<file path="src/rtl/mc_ctrl_pkg.sv">
// Shared types and encodings for the multicycle main controller.
// Mux select values match the existing datapath wiring.
package mc_ctrl_pkg;

    typedef enum logic [3:0] {
        S_FETCH    = 4'd0,
        S_DECODE   = 4'd1,
        S_MEMADR   = 4'd2,
        S_MEMREAD  = 4'd3,
        S_MEMWB    = 4'd4,
        S_MEMWRITE = 4'd5,
        S_EXECUTER = 4'd6,
        S_EXECUTEI = 4'd7,
        S_ALUWB    = 4'd8,
        S_BRANCH   = 4'd9,
        S_XSTART   = 4'd10,
        S_XWAIT    = 4'd11,
        S_XWB      = 4'd12,
        S_XWB_HI   = 4'd13,
        S_FAULT    = 4'd14
    } state_t;

    localparam logic [1:0] OP_DP     = 2'b00;
    localparam logic [1:0] OP_MEM    = 2'b01;
    localparam logic [1:0] OP_BRANCH = 2'b10;
    localparam logic [1:0] OP_ILL    = 2'b11;

    localparam logic [1:0] SRCA_RN     = 2'b00;
    localparam logic [1:0] SRCA_PC     = 2'b01;
    localparam logic [1:0] SRCA_ALUOUT = 2'b10;

    localparam logic [1:0] SRCB_RM     = 2'b00;
    localparam logic [1:0] SRCB_EXTIMM = 2'b01;
    localparam logic [1:0] SRCB_FOUR   = 2'b10;

    localparam logic [1:0] RES_ALUOUT    = 2'b00;
    localparam logic [1:0] RES_DATA      = 2'b01;
    localparam logic [1:0] RES_ALURESULT = 2'b10;
    localparam logic [1:0] RES_XU        = 2'b11;

    localparam logic [1:0] FC_NONE       = 2'b00;
    localparam logic [1:0] FC_ILLEGAL_OP = 2'b01;
    localparam logic [1:0] FC_XU_TIMEOUT = 2'b10;
    localparam logic [1:0] FC_BAD_XU_ID  = 2'b11;

endpackage

</file>
<file path="src/rtl/mc_ctrl_fsm_timer.sv">
// Saturating watchdog for execution-unit waits.
// Tracks how many wait cycles have elapsed, counting the current one.
module mc_xu_timer #(
    parameter int TMR_W   = 8,
    parameter int TIMEOUT = 255
) (
    input  logic clk,
    input  logic reset,
    input  logic clr,
    input  logic inc,
    output logic hit
);

    logic [TMR_W-1:0] count_q;

    // clr is issued in the cycle before the first wait cycle, so it loads 1:
    // the count then equals the index of the wait cycle in progress.
    always_ff @(posedge clk or negedge reset) begin
        if (!reset) begin
            count_q <= '0;
        end else if (clr) begin
            count_q <= TMR_W'(1);
        end else if (inc && (count_q != {TMR_W{1'b1}})) begin
            count_q <= count_q + TMR_W'(1);
        end
    end

    assign hit = (count_q == TMR_W'(TIMEOUT));

endmodule

</file>
<file path="src/rtl/mc_ctrl_fsm.sv">
// Multicycle main FSM: fetch/decode/memory/ALU/branch sequencing plus a
// start/done handshake to variable-latency execution units with a watchdog.
module mc_ctrl_fsm
    import mc_ctrl_pkg::*;
#(
    parameter int NUM_XU  = 2,
    parameter int XU_IDW  = 1,
    parameter int FPU_ID  = 1,
    parameter int TIMEOUT = 255,
    parameter int TMR_W   = 8
) (
    input  logic              clk,
    input  logic              reset,
    input  logic [1:0]        Op,
    input  logic [5:0]        Funct,
    input  logic              xu_op,
    input  logic [XU_IDW-1:0] xu_id,
    input  logic              xu_wide,
    input  logic              cond_ex,
    input  logic [NUM_XU-1:0] xu_done,
    output logic              IRWrite,
    output logic              NextPC,
    output logic              RegW,
    output logic              MemW,
    output logic              FpuW,
    output logic              Branch,
    output logic              ALUOp,
    output logic              AdrSrc,
    output logic [1:0]        ALUSrcA,
    output logic [1:0]        ALUSrcB,
    output logic [1:0]        ResultSrc,
    output logic              Src_64b,
    output logic [NUM_XU-1:0] xu_start,
    output logic              xu_abort,
    output logic              fault,
    output logic [1:0]        fault_code
);

    state_t            state_q, state_d;
    logic [XU_IDW-1:0] id_q, id_d;
    logic              wide_q, wide_d;
    logic [1:0]        code_q, code_d;
    logic [NUM_XU-1:0] id_onehot;
    logic              done_sel;
    logic              id_bad;
    logic              tmr_hit;
    logic              funct_unused;

    // Only the latched unit's done bit is ever looked at.
    assign id_onehot    = NUM_XU'(1) << id_q;
    assign done_sel     = |(xu_done & id_onehot);
    assign id_bad       = 32'(xu_id) >= 32'(NUM_XU);
    assign funct_unused = ^Funct[4:1];

    mc_xu_timer #(
        .TMR_W   (TMR_W),
        .TIMEOUT (TIMEOUT)
    ) u_timer (
        .clk   (clk),
        .reset (reset),
        .clr   (state_q == S_XSTART),
        .inc   (state_q == S_XWAIT),
        .hit   (tmr_hit)
    );

    always_ff @(posedge clk or negedge reset) begin
        if (!reset) begin
            state_q <= S_FETCH;
            id_q    <= '0;
            wide_q  <= 1'b0;
            code_q  <= FC_NONE;
        end else begin
            state_q <= state_d;
            id_q    <= id_d;
            wide_q  <= wide_d;
            code_q  <= code_d;
        end
    end

    always_comb begin
        state_d = state_q;
        id_d    = id_q;
        wide_d  = wide_q;
        code_d  = code_q;
        case (state_q)
            S_FETCH:    state_d = S_DECODE;
            S_DECODE: begin
                case (Op)
                    OP_MEM:    state_d = S_MEMADR;
                    OP_BRANCH: state_d = S_BRANCH;
                    OP_ILL: begin
                        state_d = S_FAULT;
                        code_d  = FC_ILLEGAL_OP;
                    end
                    default: begin
                        if (xu_op) begin
                            if (id_bad) begin
                                state_d = S_FAULT;
                                code_d  = FC_BAD_XU_ID;
                            end else if (!cond_ex) begin
                                state_d = S_FETCH;
                            end else begin
                                state_d = S_XSTART;
                                id_d    = xu_id;
                                wide_d  = xu_wide;
                            end
                        end else if (Funct[5]) begin
                            state_d = S_EXECUTEI;
                        end else begin
                            state_d = S_EXECUTER;
                        end
                    end
                endcase
            end
            S_MEMADR:   state_d = Funct[0] ? S_MEMREAD : S_MEMWRITE;
            S_MEMREAD:  state_d = S_MEMWB;
            S_MEMWB:    state_d = S_FETCH;
            S_MEMWRITE: state_d = S_FETCH;
            S_EXECUTER: state_d = S_ALUWB;
            S_EXECUTEI: state_d = S_ALUWB;
            S_ALUWB:    state_d = S_FETCH;
            S_BRANCH:   state_d = S_FETCH;
            S_XSTART:   state_d = done_sel ? S_XWB : S_XWAIT;
            S_XWAIT: begin
                if (done_sel) begin
                    state_d = S_XWB;
                end else if (tmr_hit) begin
                    state_d = S_FAULT;
                    code_d  = FC_XU_TIMEOUT;
                end
            end
            S_XWB:      state_d = wide_q ? S_XWB_HI : S_FETCH;
            S_XWB_HI:   state_d = S_FETCH;
            S_FAULT:    state_d = S_FETCH;
            default:    state_d = S_FETCH;
        endcase
    end

    // Outputs are forced low while reset is held, even though the state is FETCH.
    always_comb begin
        IRWrite    = 1'b0;
        NextPC     = 1'b0;
        RegW       = 1'b0;
        MemW       = 1'b0;
        FpuW       = 1'b0;
        Branch     = 1'b0;
        ALUOp      = 1'b0;
        AdrSrc     = 1'b0;
        ALUSrcA    = SRCA_RN;
        ALUSrcB    = SRCB_RM;
        ResultSrc  = RES_ALUOUT;
        Src_64b    = 1'b0;
        xu_start   = '0;
        xu_abort   = 1'b0;
        fault      = 1'b0;
        fault_code = FC_NONE;
        if (reset) begin
            case (state_q)
                S_FETCH: begin
                    IRWrite   = 1'b1;
                    NextPC    = 1'b1;
                    ALUSrcA   = SRCA_PC;
                    ALUSrcB   = SRCB_FOUR;
                    ResultSrc = RES_ALURESULT;
                end
                S_DECODE: begin
                    ALUSrcA   = SRCA_PC;
                    ALUSrcB   = SRCB_FOUR;
                    ResultSrc = RES_ALURESULT;
                end
                S_MEMADR:   ALUSrcB = SRCB_EXTIMM;
                S_MEMREAD:  AdrSrc  = 1'b1;
                S_MEMWB: begin
                    ResultSrc = RES_DATA;
                    RegW      = 1'b1;
                end
                S_MEMWRITE: begin
                    AdrSrc = 1'b1;
                    MemW   = 1'b1;
                end
                S_EXECUTER: ALUOp = 1'b1;
                S_EXECUTEI: begin
                    ALUSrcB = SRCB_EXTIMM;
                    ALUOp   = 1'b1;
                end
                S_ALUWB:    RegW = 1'b1;
                S_BRANCH: begin
                    ALUSrcB   = SRCB_EXTIMM;
                    ResultSrc = RES_ALURESULT;
                    Branch    = 1'b1;
                end
                S_XSTART:   xu_start = id_onehot;
                S_XWAIT:    xu_abort = !done_sel && tmr_hit;
                S_XWB, S_XWB_HI: begin
                    ResultSrc = RES_XU;
                    Src_64b   = (state_q == S_XWB_HI);
                    if (id_q == XU_IDW'(FPU_ID)) begin
                        FpuW = 1'b1;
                    end else begin
                        RegW = 1'b1;
                    end
                end
                S_FAULT: begin
                    fault      = 1'b1;
                    fault_code = code_q;
                end
                default: ;
            endcase
        end
    end

endmodule

</file>
<file path="config.mk">
export PLATFORM = asap7
export DESIGN_NAME = mc_ctrl_fsm
export DESIGN_NICKNAME = d
export VERILOG_FILES = /design/src/rtl/mc_ctrl_pkg.sv /design/src/rtl/mc_ctrl_fsm_timer.sv /design/src/rtl/mc_ctrl_fsm.sv
export SDC_FILE = /design/constraint.sdc
export NUM_CORES = 1
export LEC_CHECK = 0
export ABC_AREA = 1
export BUFFER_PORTS_ARGS = -buffer_cell BUFx4_ASAP7_75t_R
export CORE_MARGIN = 1.5
export CORE_UTILIZATION = 35
export CORNER = TC
export CTS_CLUSTER_DIAMETER = 20
export DETAILED_ROUTE_END_ITERATION = 10
export GPL_TIMING_DRIVEN = 0
export SYNTH_ARGS = -nofsm -noshare
export SYNTH_HDL_FRONTEND = slang
export SYNTH_SLANG_ARGS = --single-unit
</file>
<file path="constraint.sdc">
# times in ps, capacitances in fF
create_clock -name clk -period 351 [get_ports clk]
set_input_delay 52.65 -clock clk [delete_from_list [all_inputs] [get_ports clk]]
set_output_delay 52.65 -clock clk [all_outputs]
set_load 2 [all_outputs]
</file>
# Word level (Yosys, flattened, before mapping)
# Index checks and enable logic that the tools add are counted.
# op_classes
reduce_logical	17
div	0
order_cmp	0
shifts	1
n_mul	0
bitwise_logic	2
mux	48
n_eq_ne	23
add_sub_neg	1
# op_table
operator	n
4-bit one-hot mux with 8 select lines	1
4-bit equality test (second input constant)	7
1-bit two-way mux	24
4-bit two-way mux	5
2-bit two-way mux	9
4-bit by 3-bit equality test with 1-bit output (second input constant)	4
8-bit two-way mux	2
4-bit one-hot mux with 3 select lines	1
2-bit OR reduction	6
3-bit OR reduction	3
8-bit by 1-bit adder with 8-bit output (second input constant)	1
4-bit by 2-bit equality test with 1-bit output (second input constant)	2
8-bit equality test (second input constant)	1
8-bit inequality test (second input constant)	1
2-bit one-hot mux with 2 select lines	2
4-bit AND reduction	2
3-bit two-way mux	2
2-bit inequality test (second input constant)	3
2-bit one-hot mux with 3 select lines	1
2-bit equality test (second input constant)	2
4-bit by 1-bit equality test with 1-bit output (second input constant)	1
4-bit zero test	1
2-bit nonzero test	2
3-bit inequality test (second input constant)	1
7 further kinds	8
# word_totals
reg_bits	16
latchBits	0
wordCells	97
ramBits	0
rom_bits	0
memories	0

# Longest topological paths before layout
# Gate-level depths: netlist of run 1.
# depth
depth_word	7
mapped_depth	8
mapped_depth_nobuf	7

# By module
# Synthesis of run 1 repeated with hierarchy kept, for this count alone.
# unflattened
cells_unflattened	184
area_unflattened_um2	22.584
# by_module_without_submodules
mod	n_inst	area_per_inst_um2	cells_each	seq_area_each_um2
mc_ctrl_fsm	1	14.186	122	3.033
mc_xu_timer	1	8.398	62	3.033

# Least setup slack after synthesis of run 1
# OpenSTA, ideal clock, no wires.
# synth_path
kind	register -> output
from	register state_q[2]
to	output port xu_abort
stages_incl_launch_ff	6
arrival_ps	192.5
slack_ps	105.8
cell_sequence	DFFASRHQNx1 > INVx3 > NOR2x2 > NAND2x2 > NOR2x2 > AND3x1
# synth_between
elab_chain_cells	3
# synth_lines
element	line	source
start: declaration	mc_ctrl_fsm.sv:39	state_t state_q, state_d;
start signal: assignment	mc_ctrl_fsm.sv:73	state_q <= state_d;
4-bit equality test	mc_ctrl_fsm.sv:158	case (state_q)
1-bit two-way mux	mc_ctrl_fsm.sv:158	
1-bit two-way mux	mc_ctrl_fsm.sv:157	if (reset) begin
end: declaration	mc_ctrl_fsm.sv:34	output logic xu_abort,
# Every way passes these cells.

# Worst setup path in the final report of run 1
# Same ends and word-level chain as after synthesis.

==> impl_table.tex, run 1 <==
\begin{tabular}{lr}
\hline
Metric & Value \\
\hline
\multicolumn{2}{l}{\textbf{Layout}} \\
\quad Layout Area Growth over Synthesis & 27.8\% \\
\quad Post-route design area & 26.9 µm² \\
\quad Share of cells above drive strength 1 & 0.377 \\
\quad Commonest non-fill, non-tap cell in the layout & BUFx4\_ASAP7\_75t\_R \\
\quad Most frequent cells in the layout & 31 x BUFx4\_ASAP7\_75t\_R, 22 x INVx1\_ASAP7\_75t\_R, 20 x NOR2x1\_ASAP7\_75t\_R \\
\quad Ant. Diodes & 0 \\
\quad NumNets Final & 237 \\
\multicolumn{2}{l}{\textbf{Floorplanning}} \\
\quad Number of top-level design ports & 37 \\
\quad Number of standard-cell rows in the floorplan & 28 \\
\quad Placeable core region & 58.4 µm² \\
\quad Area of the die & 116 µm² \\
\quad Initial Utilization & 0.361 \\
\quad Width of the die & 10.8 µm \\
\quad Die extent in y & 10.8 µm \\
\multicolumn{2}{l}{\textbf{Worst setup path}} \\
\quad Worst-case reg-to-reg path depth & 7 \\
\quad Worst EP required & 298 ps \\
\quad Maximum net fanout on the critical path & 6 \\
\quad Cell type group with the largest total delay on the critical path & simple AND/OR/NAND/NOR gates \\
\quad Arrival time at the worst endpoint & 280 ps \\
\quad Delay of the slowest critical-path stage & 83 ps \\
\quad Number of cells on the critical path & 6 \\
\quad Type of destination of the critical path & primary output \\
\quad Most used cell along the critical path & NOR2x2\_ASAP7\_75t\_R \\
\quad Critical Path Source Type & flop \\
\quad Worst path buffer plus inverter count & 2 \\
\quad Kind of critical path & reg2out \\
\quad Master of the slowest instance on the critical path & DFFASRHQNx1\_ASAP7\_75t\_R \\
\quad Critical Path, Cell by Cell & INVx3 -> NOR2x2 -> NAND2x2 -> NOR2x2 -> AND3x1 -> BUFx4 \\
\multicolumn{2}{l}{\textbf{Synthesis}} \\
\quad Most area-consuming cells after synthesis & DFFASRHQNx1\_ASAP7\_75t\_R 29\%, NOR2x1\_ASAP7\_75t\_R 8.3\%, OAI21x1\_ASAP7\_75t\_R 7.2\% \\
\quad Synth cell types & 28 \\
\quad Share of synthesized flip-flops with an asynchronous set or reset & 1.00 \\
\quad Cell type contributing the most total cell area after synthesis & DFFASRHQNx1\_ASAP7\_75t\_R \\
\quad Flip-flop cell with the highest count after synthesis & DFFASRHQNx1\_ASAP7\_75t\_R \\
\quad Post-Synthesis Cells & 170 \\
\quad Number of warning messages in the yosys log & 1 \\
\quad Area share of the largest cell type after synthesis & 0.288 \\
\quad Cell area after technology mapping & 21.1 µm² \\
\quad Syn\_area\_per\_cell & 0.124 µm² \\
\quad Flops \& latches, synth & 16 \\
\quad Fraction of the yosys area taken by sequential cells & 0.288 \\
\multicolumn{2}{l}{\textbf{Global routing}} \\
\quad Global router's overall resource usage & 0.0422 \\
\quad Number of global-route vias before repair & 1359 \\
\quad Final global-route overflow total & 0 \\
\quad Maximum number of pins on one net before global-route repair & 20 \\
\quad First-pass GRT wire length & 620 µm \\
\multicolumn{2}{l}{\textbf{Routing}} \\
\quad Routed len/inst & 1.38 µm \\
\quad Number of vias after detailed routing & 1449 \\
\quad Number of design rule violations left after detail routing & 0 \\
\quad DRC marker count from the first detailed-route iteration & 13 \\
\quad Number of optimization iterations in the first detailed-route pass & 2 \\
\quad Detail-routed via count per cell & 5.25 \\
\quad Count of nets left with antenna violations after detail routing & 0 \\
\quad Final Routed Wirelength & 380 µm \\
\multicolumn{2}{l}{\textbf{Clock network}} \\
\quad Number of gates resized after cts & 0 \\
\quad CTS Buf Count & 3 \\
\quad Clock tree from TritonCTS & done \\
\quad Post CTS Setup Buffer Count & 0 \\
\quad Hold-fix buffer count after cts & 0 \\
\quad Library cell used as clock root buffer & BUFx2\_ASAP7\_75t\_R \\
\quad Number of clock sinks & 16 \\
\quad H-tree levels & 1 \\
\quad Clock latency on the worst-skew pair & 45 ps \\
\quad Clock input transition at the sequential cells of the worst setup and hold paths & 30 ps \\
\quad Max clock buf depth & 2 \\
\multicolumn{2}{l}{\textbf{Pwr}} \\
\quad PD cells & 11200 mW/mm² \\
\quad Leakage power & 22.6 nW \\
\quad Worst IR Drop VDD & 2.46 mV \\
\multicolumn{2}{l}{\textbf{STA}} \\
\quad Actual slew at the worst max-slew pin & 61.5 ps \\
\quad Upper clock frequency limit & 3010 MHz \\
\quad Share of the clock period used by the worst path & 0.948 \\
\quad Worst-case clock skew & 3.19 ps \\
\quad Worst relative slew slack & 0.808 \\
\quad Final Slew Violations & 0 \\
\quad Final setup TNS & 0 ps \\
\quad Number of failing hold endpoints at the final stage & 0 \\
\quad Final setup violation count & 0 \\
\quad RSZ-0062 raised after global routing & false \\
\quad Time the worst path needs with I/O delays and setup & 333 ps \\
\multicolumn{2}{l}{\textbf{Placement}} \\
\quad PortBufs & 31 \\
\quad Routability-driven placement congestion ratio & 0.531 \\
\quad Post-Place Cell Area & 26.5 µm² \\
\quad DP Wirelength & 321 µm \\
\multicolumn{2}{l}{\textbf{Status}} \\
\quad Status & finished clean \\
\multicolumn{2}{l}{\textbf{Job}} \\
\quad Max cap viols & 0 \\
\multicolumn{2}{l}{\textbf{Hold path}} \\
\quad Classification of the worst-slack hold path & in2async \\
\hline
\end{tabular}
-- final timing paths --
check	from	end	slack, ps
setup / recovery	state_q[2]$_DFFE_PN0P_	xu_abort	18
hold / removal	reset	state_q[2]$_DFFE_PN0P_	8
setup reg to reg	state_q[2]$_DFFE_PN0P_	u_timer.count_q[1]$_DFFE_PN0P_	106
hold reg to reg	code_q[1]$_DFFE_PN0P_	code_q[1]$_DFFE_PN0P_	56
max in group asynchronous	reset	u_timer.count_q[2]$_DFFE_PN0P_	325
min in group clk	xu_id	id_q$_DFFE_PN0P_	30
-- cell usage after synthesis, types with 2 or more instances --
| library cell | number |
|---|---|
| OA21x2_ASAP7_75t_R | 5 |
| INVx1_ASAP7_75t_R | 22 |
| XOR2x2_ASAP7_75t_R | 4 |
| AND3x1_ASAP7_75t_R | 12 |
| BUFx2_ASAP7_75t_R | 4 |
| AOI21x1_ASAP7_75t_R | 8 |
| OR3x1_ASAP7_75t_R | 3 |
| NAND3x1_ASAP7_75t_R | 4 |
| OAI21x1_ASAP7_75t_R | 13 |
| BUFx6f_ASAP7_75t_R | 2 |
| AO21x1_ASAP7_75t_R | 4 |
| DFFASRHQNx1_ASAP7_75t_R | 16 |
| NOR3x1_ASAP7_75t_R | 3 |
| NAND2x2_ASAP7_75t_R | 7 |
| NOR2x2_ASAP7_75t_R | 7 |
| NAND2x1_ASAP7_75t_R | 13 |
| INVx3_ASAP7_75t_R | 3 |
| NOR2x1_ASAP7_75t_R | 20 |
| INVx2_ASAP7_75t_R | 3 |
| AND2x2_ASAP7_75t_R | 9 |
-- layout make-up --
type	instances	area [µm²]
flip-flops and latches	16	6.07
clock buffers	4	0.394
tie cells	17	0.744
plain buffers	7	0.671
multi-input cells	116	12.8
well taps	56	1.63
inverters	29	1.44
fillers	341	31.5
repair buffers	31	3.16
-- per-stage QoR --
step	setup WS (ps)	hold slack (ps)	power, mW	instances	util
global route	6.80	7.00	0.314	276	0.461
finish	18.3	7.57	0.301	276	0.461
detailed placement	70.7	58.8	0.268	272	0.454
floorplan	106	31.5	0.230	185	-
global placement	72.3	56.7	0.267	272	0.454
CTS	15.4	7.66	0.304	276	0.461
-- report_power, final --
group          internal (mW)  switching (mW)  total, mW
registers             0.0640          0.0135     0.0775
clock network         0.0183          0.0182     0.0365
logic                 0.0811           0.106      0.187
total                  0.163           0.138      0.301
-- kinds of logic after synthesis --
family	after synthesis	share of synthesized area
simple gates	80	0.406
buf+inv	36	0.100
compound gates	32	0.171
flops	16	0.288
xor+xnor	4	0.0305
other cells	2	0.00416
-- state kept, by name, indices dropped and copies added (netlist names) --
register	cells
code_q	2
id_q	1
state_q	4
u_timer.count_q	8
wide_q	1
-- routing by layer --
metal / up-vias / track usage / wire (µm)
M1: 612 / - / -
M2: 767 / 0.105 / 175
M3: 52 / 0.0743 / 164
M4: 18 / 0.0111 / 20
M5: 0 / 0.0162 / 20
M6: 0 / 0 / 0
M7: - / 0 / 0
No activity file was read; power rests on OpenSTA's default activity.
==> run 2: changes to the inputs <==
--- a/config.mk
+++ b/config.mk
@@ -7,12 +7,15 @@
 export LEC_CHECK = 0
 export ABC_AREA = 1
 export BUFFER_PORTS_ARGS = -buffer_cell BUFx4_ASAP7_75t_R
+export CELL_PAD_IN_SITES_DETAIL_PLACEMENT = 0
+export CELL_PAD_IN_SITES_GLOBAL_PLACEMENT = 1
 export CORE_MARGIN = 1.5
 export CORE_UTILIZATION = 35
 export CORNER = TC
 export CTS_CLUSTER_DIAMETER = 20
 export DETAILED_ROUTE_END_ITERATION = 10
 export GPL_TIMING_DRIVEN = 0
+export PLACE_DENSITY_LB_ADDON = 0.1
 export SYNTH_ARGS = -nofsm -noshare
 export SYNTH_HDL_FRONTEND = slang
 export SYNTH_SLANG_ARGS = --single-unit
==> impl_table.tex, run 2 (synthesis results as in run 1) <==
\begin{tabular}{lr}
\hline
Metric & Value \\
\hline
\multicolumn{2}{l}{\textbf{Status}} \\
\quad Status & finished clean (unchanged) \\
\multicolumn{2}{l}{\textbf{Layout}} \\
\quad Biggest register & u\_timer.count\_q (unchanged) \\
\quad NumNets Final & 237 (unchanged) \\
\quad Share of cells above drive strength 1 & 0.377 (unchanged) \\
\quad Commonest non-fill, non-tap cell in the layout & BUFx4\_ASAP7\_75t\_R (unchanged) \\
\quad Layout Area Growth over Synthesis & 27.8\% (unchanged) \\
\quad Most frequent cells in the layout & 31 x BUFx4\_ASAP7\_75t\_R, 22 x INVx1\_ASAP7\_75t\_R, 20 x NOR2x1\_ASAP7\_75t\_R (unchanged) \\
\quad Final core utilization & 0.461 (unchanged) \\
\quad Largest register FFs & 8 (unchanged) \\
\quad Ant. Diodes & 0 (unchanged) \\
\quad Regs by FF count & u\_timer.count\_q x8, state\_q x4, code\_q x2 (unchanged) \\
\multicolumn{2}{l}{\textbf{Global routing}} \\
\quad Maximum number of pins on one net before global-route repair & 20 (unchanged) \\
\quad Global route hottest layer & M2 (unchanged) \\
\quad Global router's overall resource usage & 0.0465 (was 0.0422) \\
\quad First-pass GRT wire length & 682 µm (was 620 µm) \\
\quad Number of global-route vias before repair & 1381 (was 1359) \\
\quad M4 usage in global routing & 0.0200 (was 0.0111) \\
\quad Global routing usage on M2 & 0.118 (was 0.105) \\
\quad M3 capacity usage during global routing & 0.0792 (was 0.0743) \\
\quad Final global-route overflow total & 0 (unchanged) \\
\multicolumn{2}{l}{\textbf{Pwr}} \\
\quad Leakage power & 22.6 nW (unchanged) \\
\quad PD cells & 11200 mW/mm² (about the same) \\
\quad Worst IR Drop VDD & 2.06 mV (was 2.46 mV) \\
\multicolumn{2}{l}{\textbf{Routing}} \\
\quad Number of design rule violations left after detail routing & 0 (unchanged) \\
\quad Routed len/inst & 1.50 µm (was 1.38 µm) \\
\quad Number of optimization iterations in the first detailed-route pass & 3 (was 2) \\
\quad Count of nets left with antenna violations after detail routing & 0 (unchanged) \\
\quad DRC marker count from the first detailed-route iteration & 31 (was 13) \\
\quad Detail-routed via count per cell & 5.43 (was 5.25) \\
\quad Number of vias after detailed routing & 1498 (was 1449) \\
\quad Final Routed Wirelength & 413 µm (was 380 µm) \\
\multicolumn{2}{l}{\textbf{Clock network}} \\
\quad Number of clock sinks & 16 (unchanged) \\
\quad CTS Buf Count & 3 (unchanged) \\
\quad Clock tree from TritonCTS & done (unchanged) \\
\quad Post CTS Setup Buffer Count & 0 (unchanged) \\
\quad Max clock buf depth & 2 (unchanged) \\
\quad Library cell used as clock root buffer & BUFx2\_ASAP7\_75t\_R (unchanged) \\
\quad Hold-fix buffer count after cts & 0 (unchanged) \\
\quad Number of gates resized after cts & 0 (unchanged) \\
\quad Clock latency on the worst-skew pair & 45 ps (about the same) \\
\quad H-tree levels & 1 (unchanged) \\
\quad Clock input transition at the sequential cells of the worst setup and hold paths & 30 ps (about the same) \\
\multicolumn{2}{l}{\textbf{Worst setup path}} \\
\quad Arrival time at the worst endpoint & 280 ps (about the same) \\
\quad Maximum net fanout on the critical path & 6 (unchanged) \\
\quad Kind of critical path & reg2out (unchanged) \\
\quad Worst EP required & 298 ps (about the same) \\
\quad Type of destination of the critical path & primary output (unchanged) \\
\quad Critical Path Source Type & flop (unchanged) \\
\multicolumn{2}{l}{\textbf{Floorplanning}} \\
\quad Die extent in y & 10.8 µm (unchanged) \\
\quad Initial Utilization & 0.361 (unchanged) \\
\quad Width of the die & 10.8 µm (unchanged) \\
\quad Number of top-level design ports & 37 (unchanged) \\
\quad Area of the die & 116 µm² (unchanged) \\
\quad Number of standard-cell rows in the floorplan & 28 (unchanged) \\
\quad Placeable core region & 58.4 µm² (unchanged) \\
\multicolumn{2}{l}{\textbf{STA}} \\
\quad Upper clock frequency limit & 3010 MHz (about the same) \\
\quad Time the worst path needs with I/O delays and setup & 333 ps (about the same) \\
\quad Final setup TNS & 0 ps (unchanged) \\
\quad Worst relative slew slack & 0.808 (about the same) \\
\quad Number of failing hold endpoints at the final stage & 0 (unchanged) \\
\quad Final Slew Violations & 0 (unchanged) \\
\quad Actual slew at the worst max-slew pin & 61.4 ps (was 61.5 ps) \\
\quad Final setup violation count & 0 (unchanged) \\
\quad RSZ-0062 raised after global routing & false (unchanged) \\
\quad Share of the clock period used by the worst path & 0.947 (was 0.948) \\
\quad Worst-case clock skew & 3.30 ps (was 3.19 ps) \\
\multicolumn{2}{l}{\textbf{Job}} \\
\quad Max cap viols & 0 (unchanged) \\
\multicolumn{2}{l}{\textbf{Placement}} \\
\quad DP Wirelength & 351 µm (was 321 µm) \\
\quad Routability-driven placement congestion ratio & 0.510 (was 0.531) \\
\quad PortBufs & 31 (unchanged) \\
\multicolumn{2}{l}{\textbf{Hold path}} \\
\quad Classification of the worst-slack hold path & in2async (unchanged) \\
\hline
\end{tabular}
==> run 2: final cells by class <==
cell class | instances | area (µm²)
buffer | 7 | 0.671
clock buffer | 4 | 0.394
fill | 323 | 31.5
inverter | 29 | 1.44
multi-input combinational | 116 | 12.8
sequential | 16 | 6.07
tap | 56 | 1.63
tie | 17 | 0.744
timing repair buffer | 31 | 3.16
==> run 2: where the power goes <==
| part | switching [mW] | total (mW) | internal (mW) |
|---|---|---|---|
| combinational | 0.107 | 0.188 | 0.0811 |
| clock | 0.0182 | 0.0366 | 0.0183 |
| sequential | 0.0134 | 0.0773 | 0.0640 |
==> run 2: path summary, 6_finish.rpt <==
path / cells after the start / slack (ps) / end / from
worst max-delay path: 6 / 18 / xu_abort / state_q[2]$_DFFE_PN0P_
worst min-delay path: 1 / 7 / state_q[0]$_DFFE_PN0P_ / reset
worst max register to register: 7 / 106 / u_timer.count_q[1]$_DFFE_PN0P_ / state_q[2]$_DFFE_PN0P_
worst min register to register: 1 / 56 / code_q[1]$_DFFE_PN0P_ / code_q[1]$_DFFE_PN0P_
max in group asynchronous: 1 / 325 / id_q$_DFFE_PN0P_ / reset
min in group clk: 3 / 30 / wide_q$_DFFE_PN0P_ / xu_wide
==> run 2: through the flow <==
stage	power (mW)	setup slack, ps	area, µm²	instances	hold WS (ps)
finish	0.302	18.4	26.9	276	7.27
global route	0.316	3.74	26.9	276	6.64
CTS	0.306	16.1	26.9	276	7.50
detailed placement	0.269	72.0	26.5	272	58.0
global placement	0.268	72.0	26.5	272	56.7
floorplan	0.230	106	21.7	185	31.5
==> run 2: routing by layer <==
| layer | wire (µm) | share of wire | vias up |
|---|---|---|---|
| M1 | - | - | 612 |
| M5 | 4 | 0.0097 | 0 |
| M3 | 170 | 0.41 | 57 |
| M4 | 36 | 0.087 | 5 |
| M6 | 0 | 0 | 0 |
| M7 | 0 | 0 | - |
| M2 | 202 | 0.49 | 824 |
==> run 2: worst max-delay path, cell delays in order (launching register included) <==
cell	delay (ps)
DFFASRHQNx1_ASAP7_75t_R	82
INVx3_ASAP7_75t_R	16
NOR2x2_ASAP7_75t_R	20
NAND2x2_ASAP7_75t_R	34
NOR2x2_ASAP7_75t_R	29
AND3x1_ASAP7_75t_R	24
BUFx4_ASAP7_75t_R	27
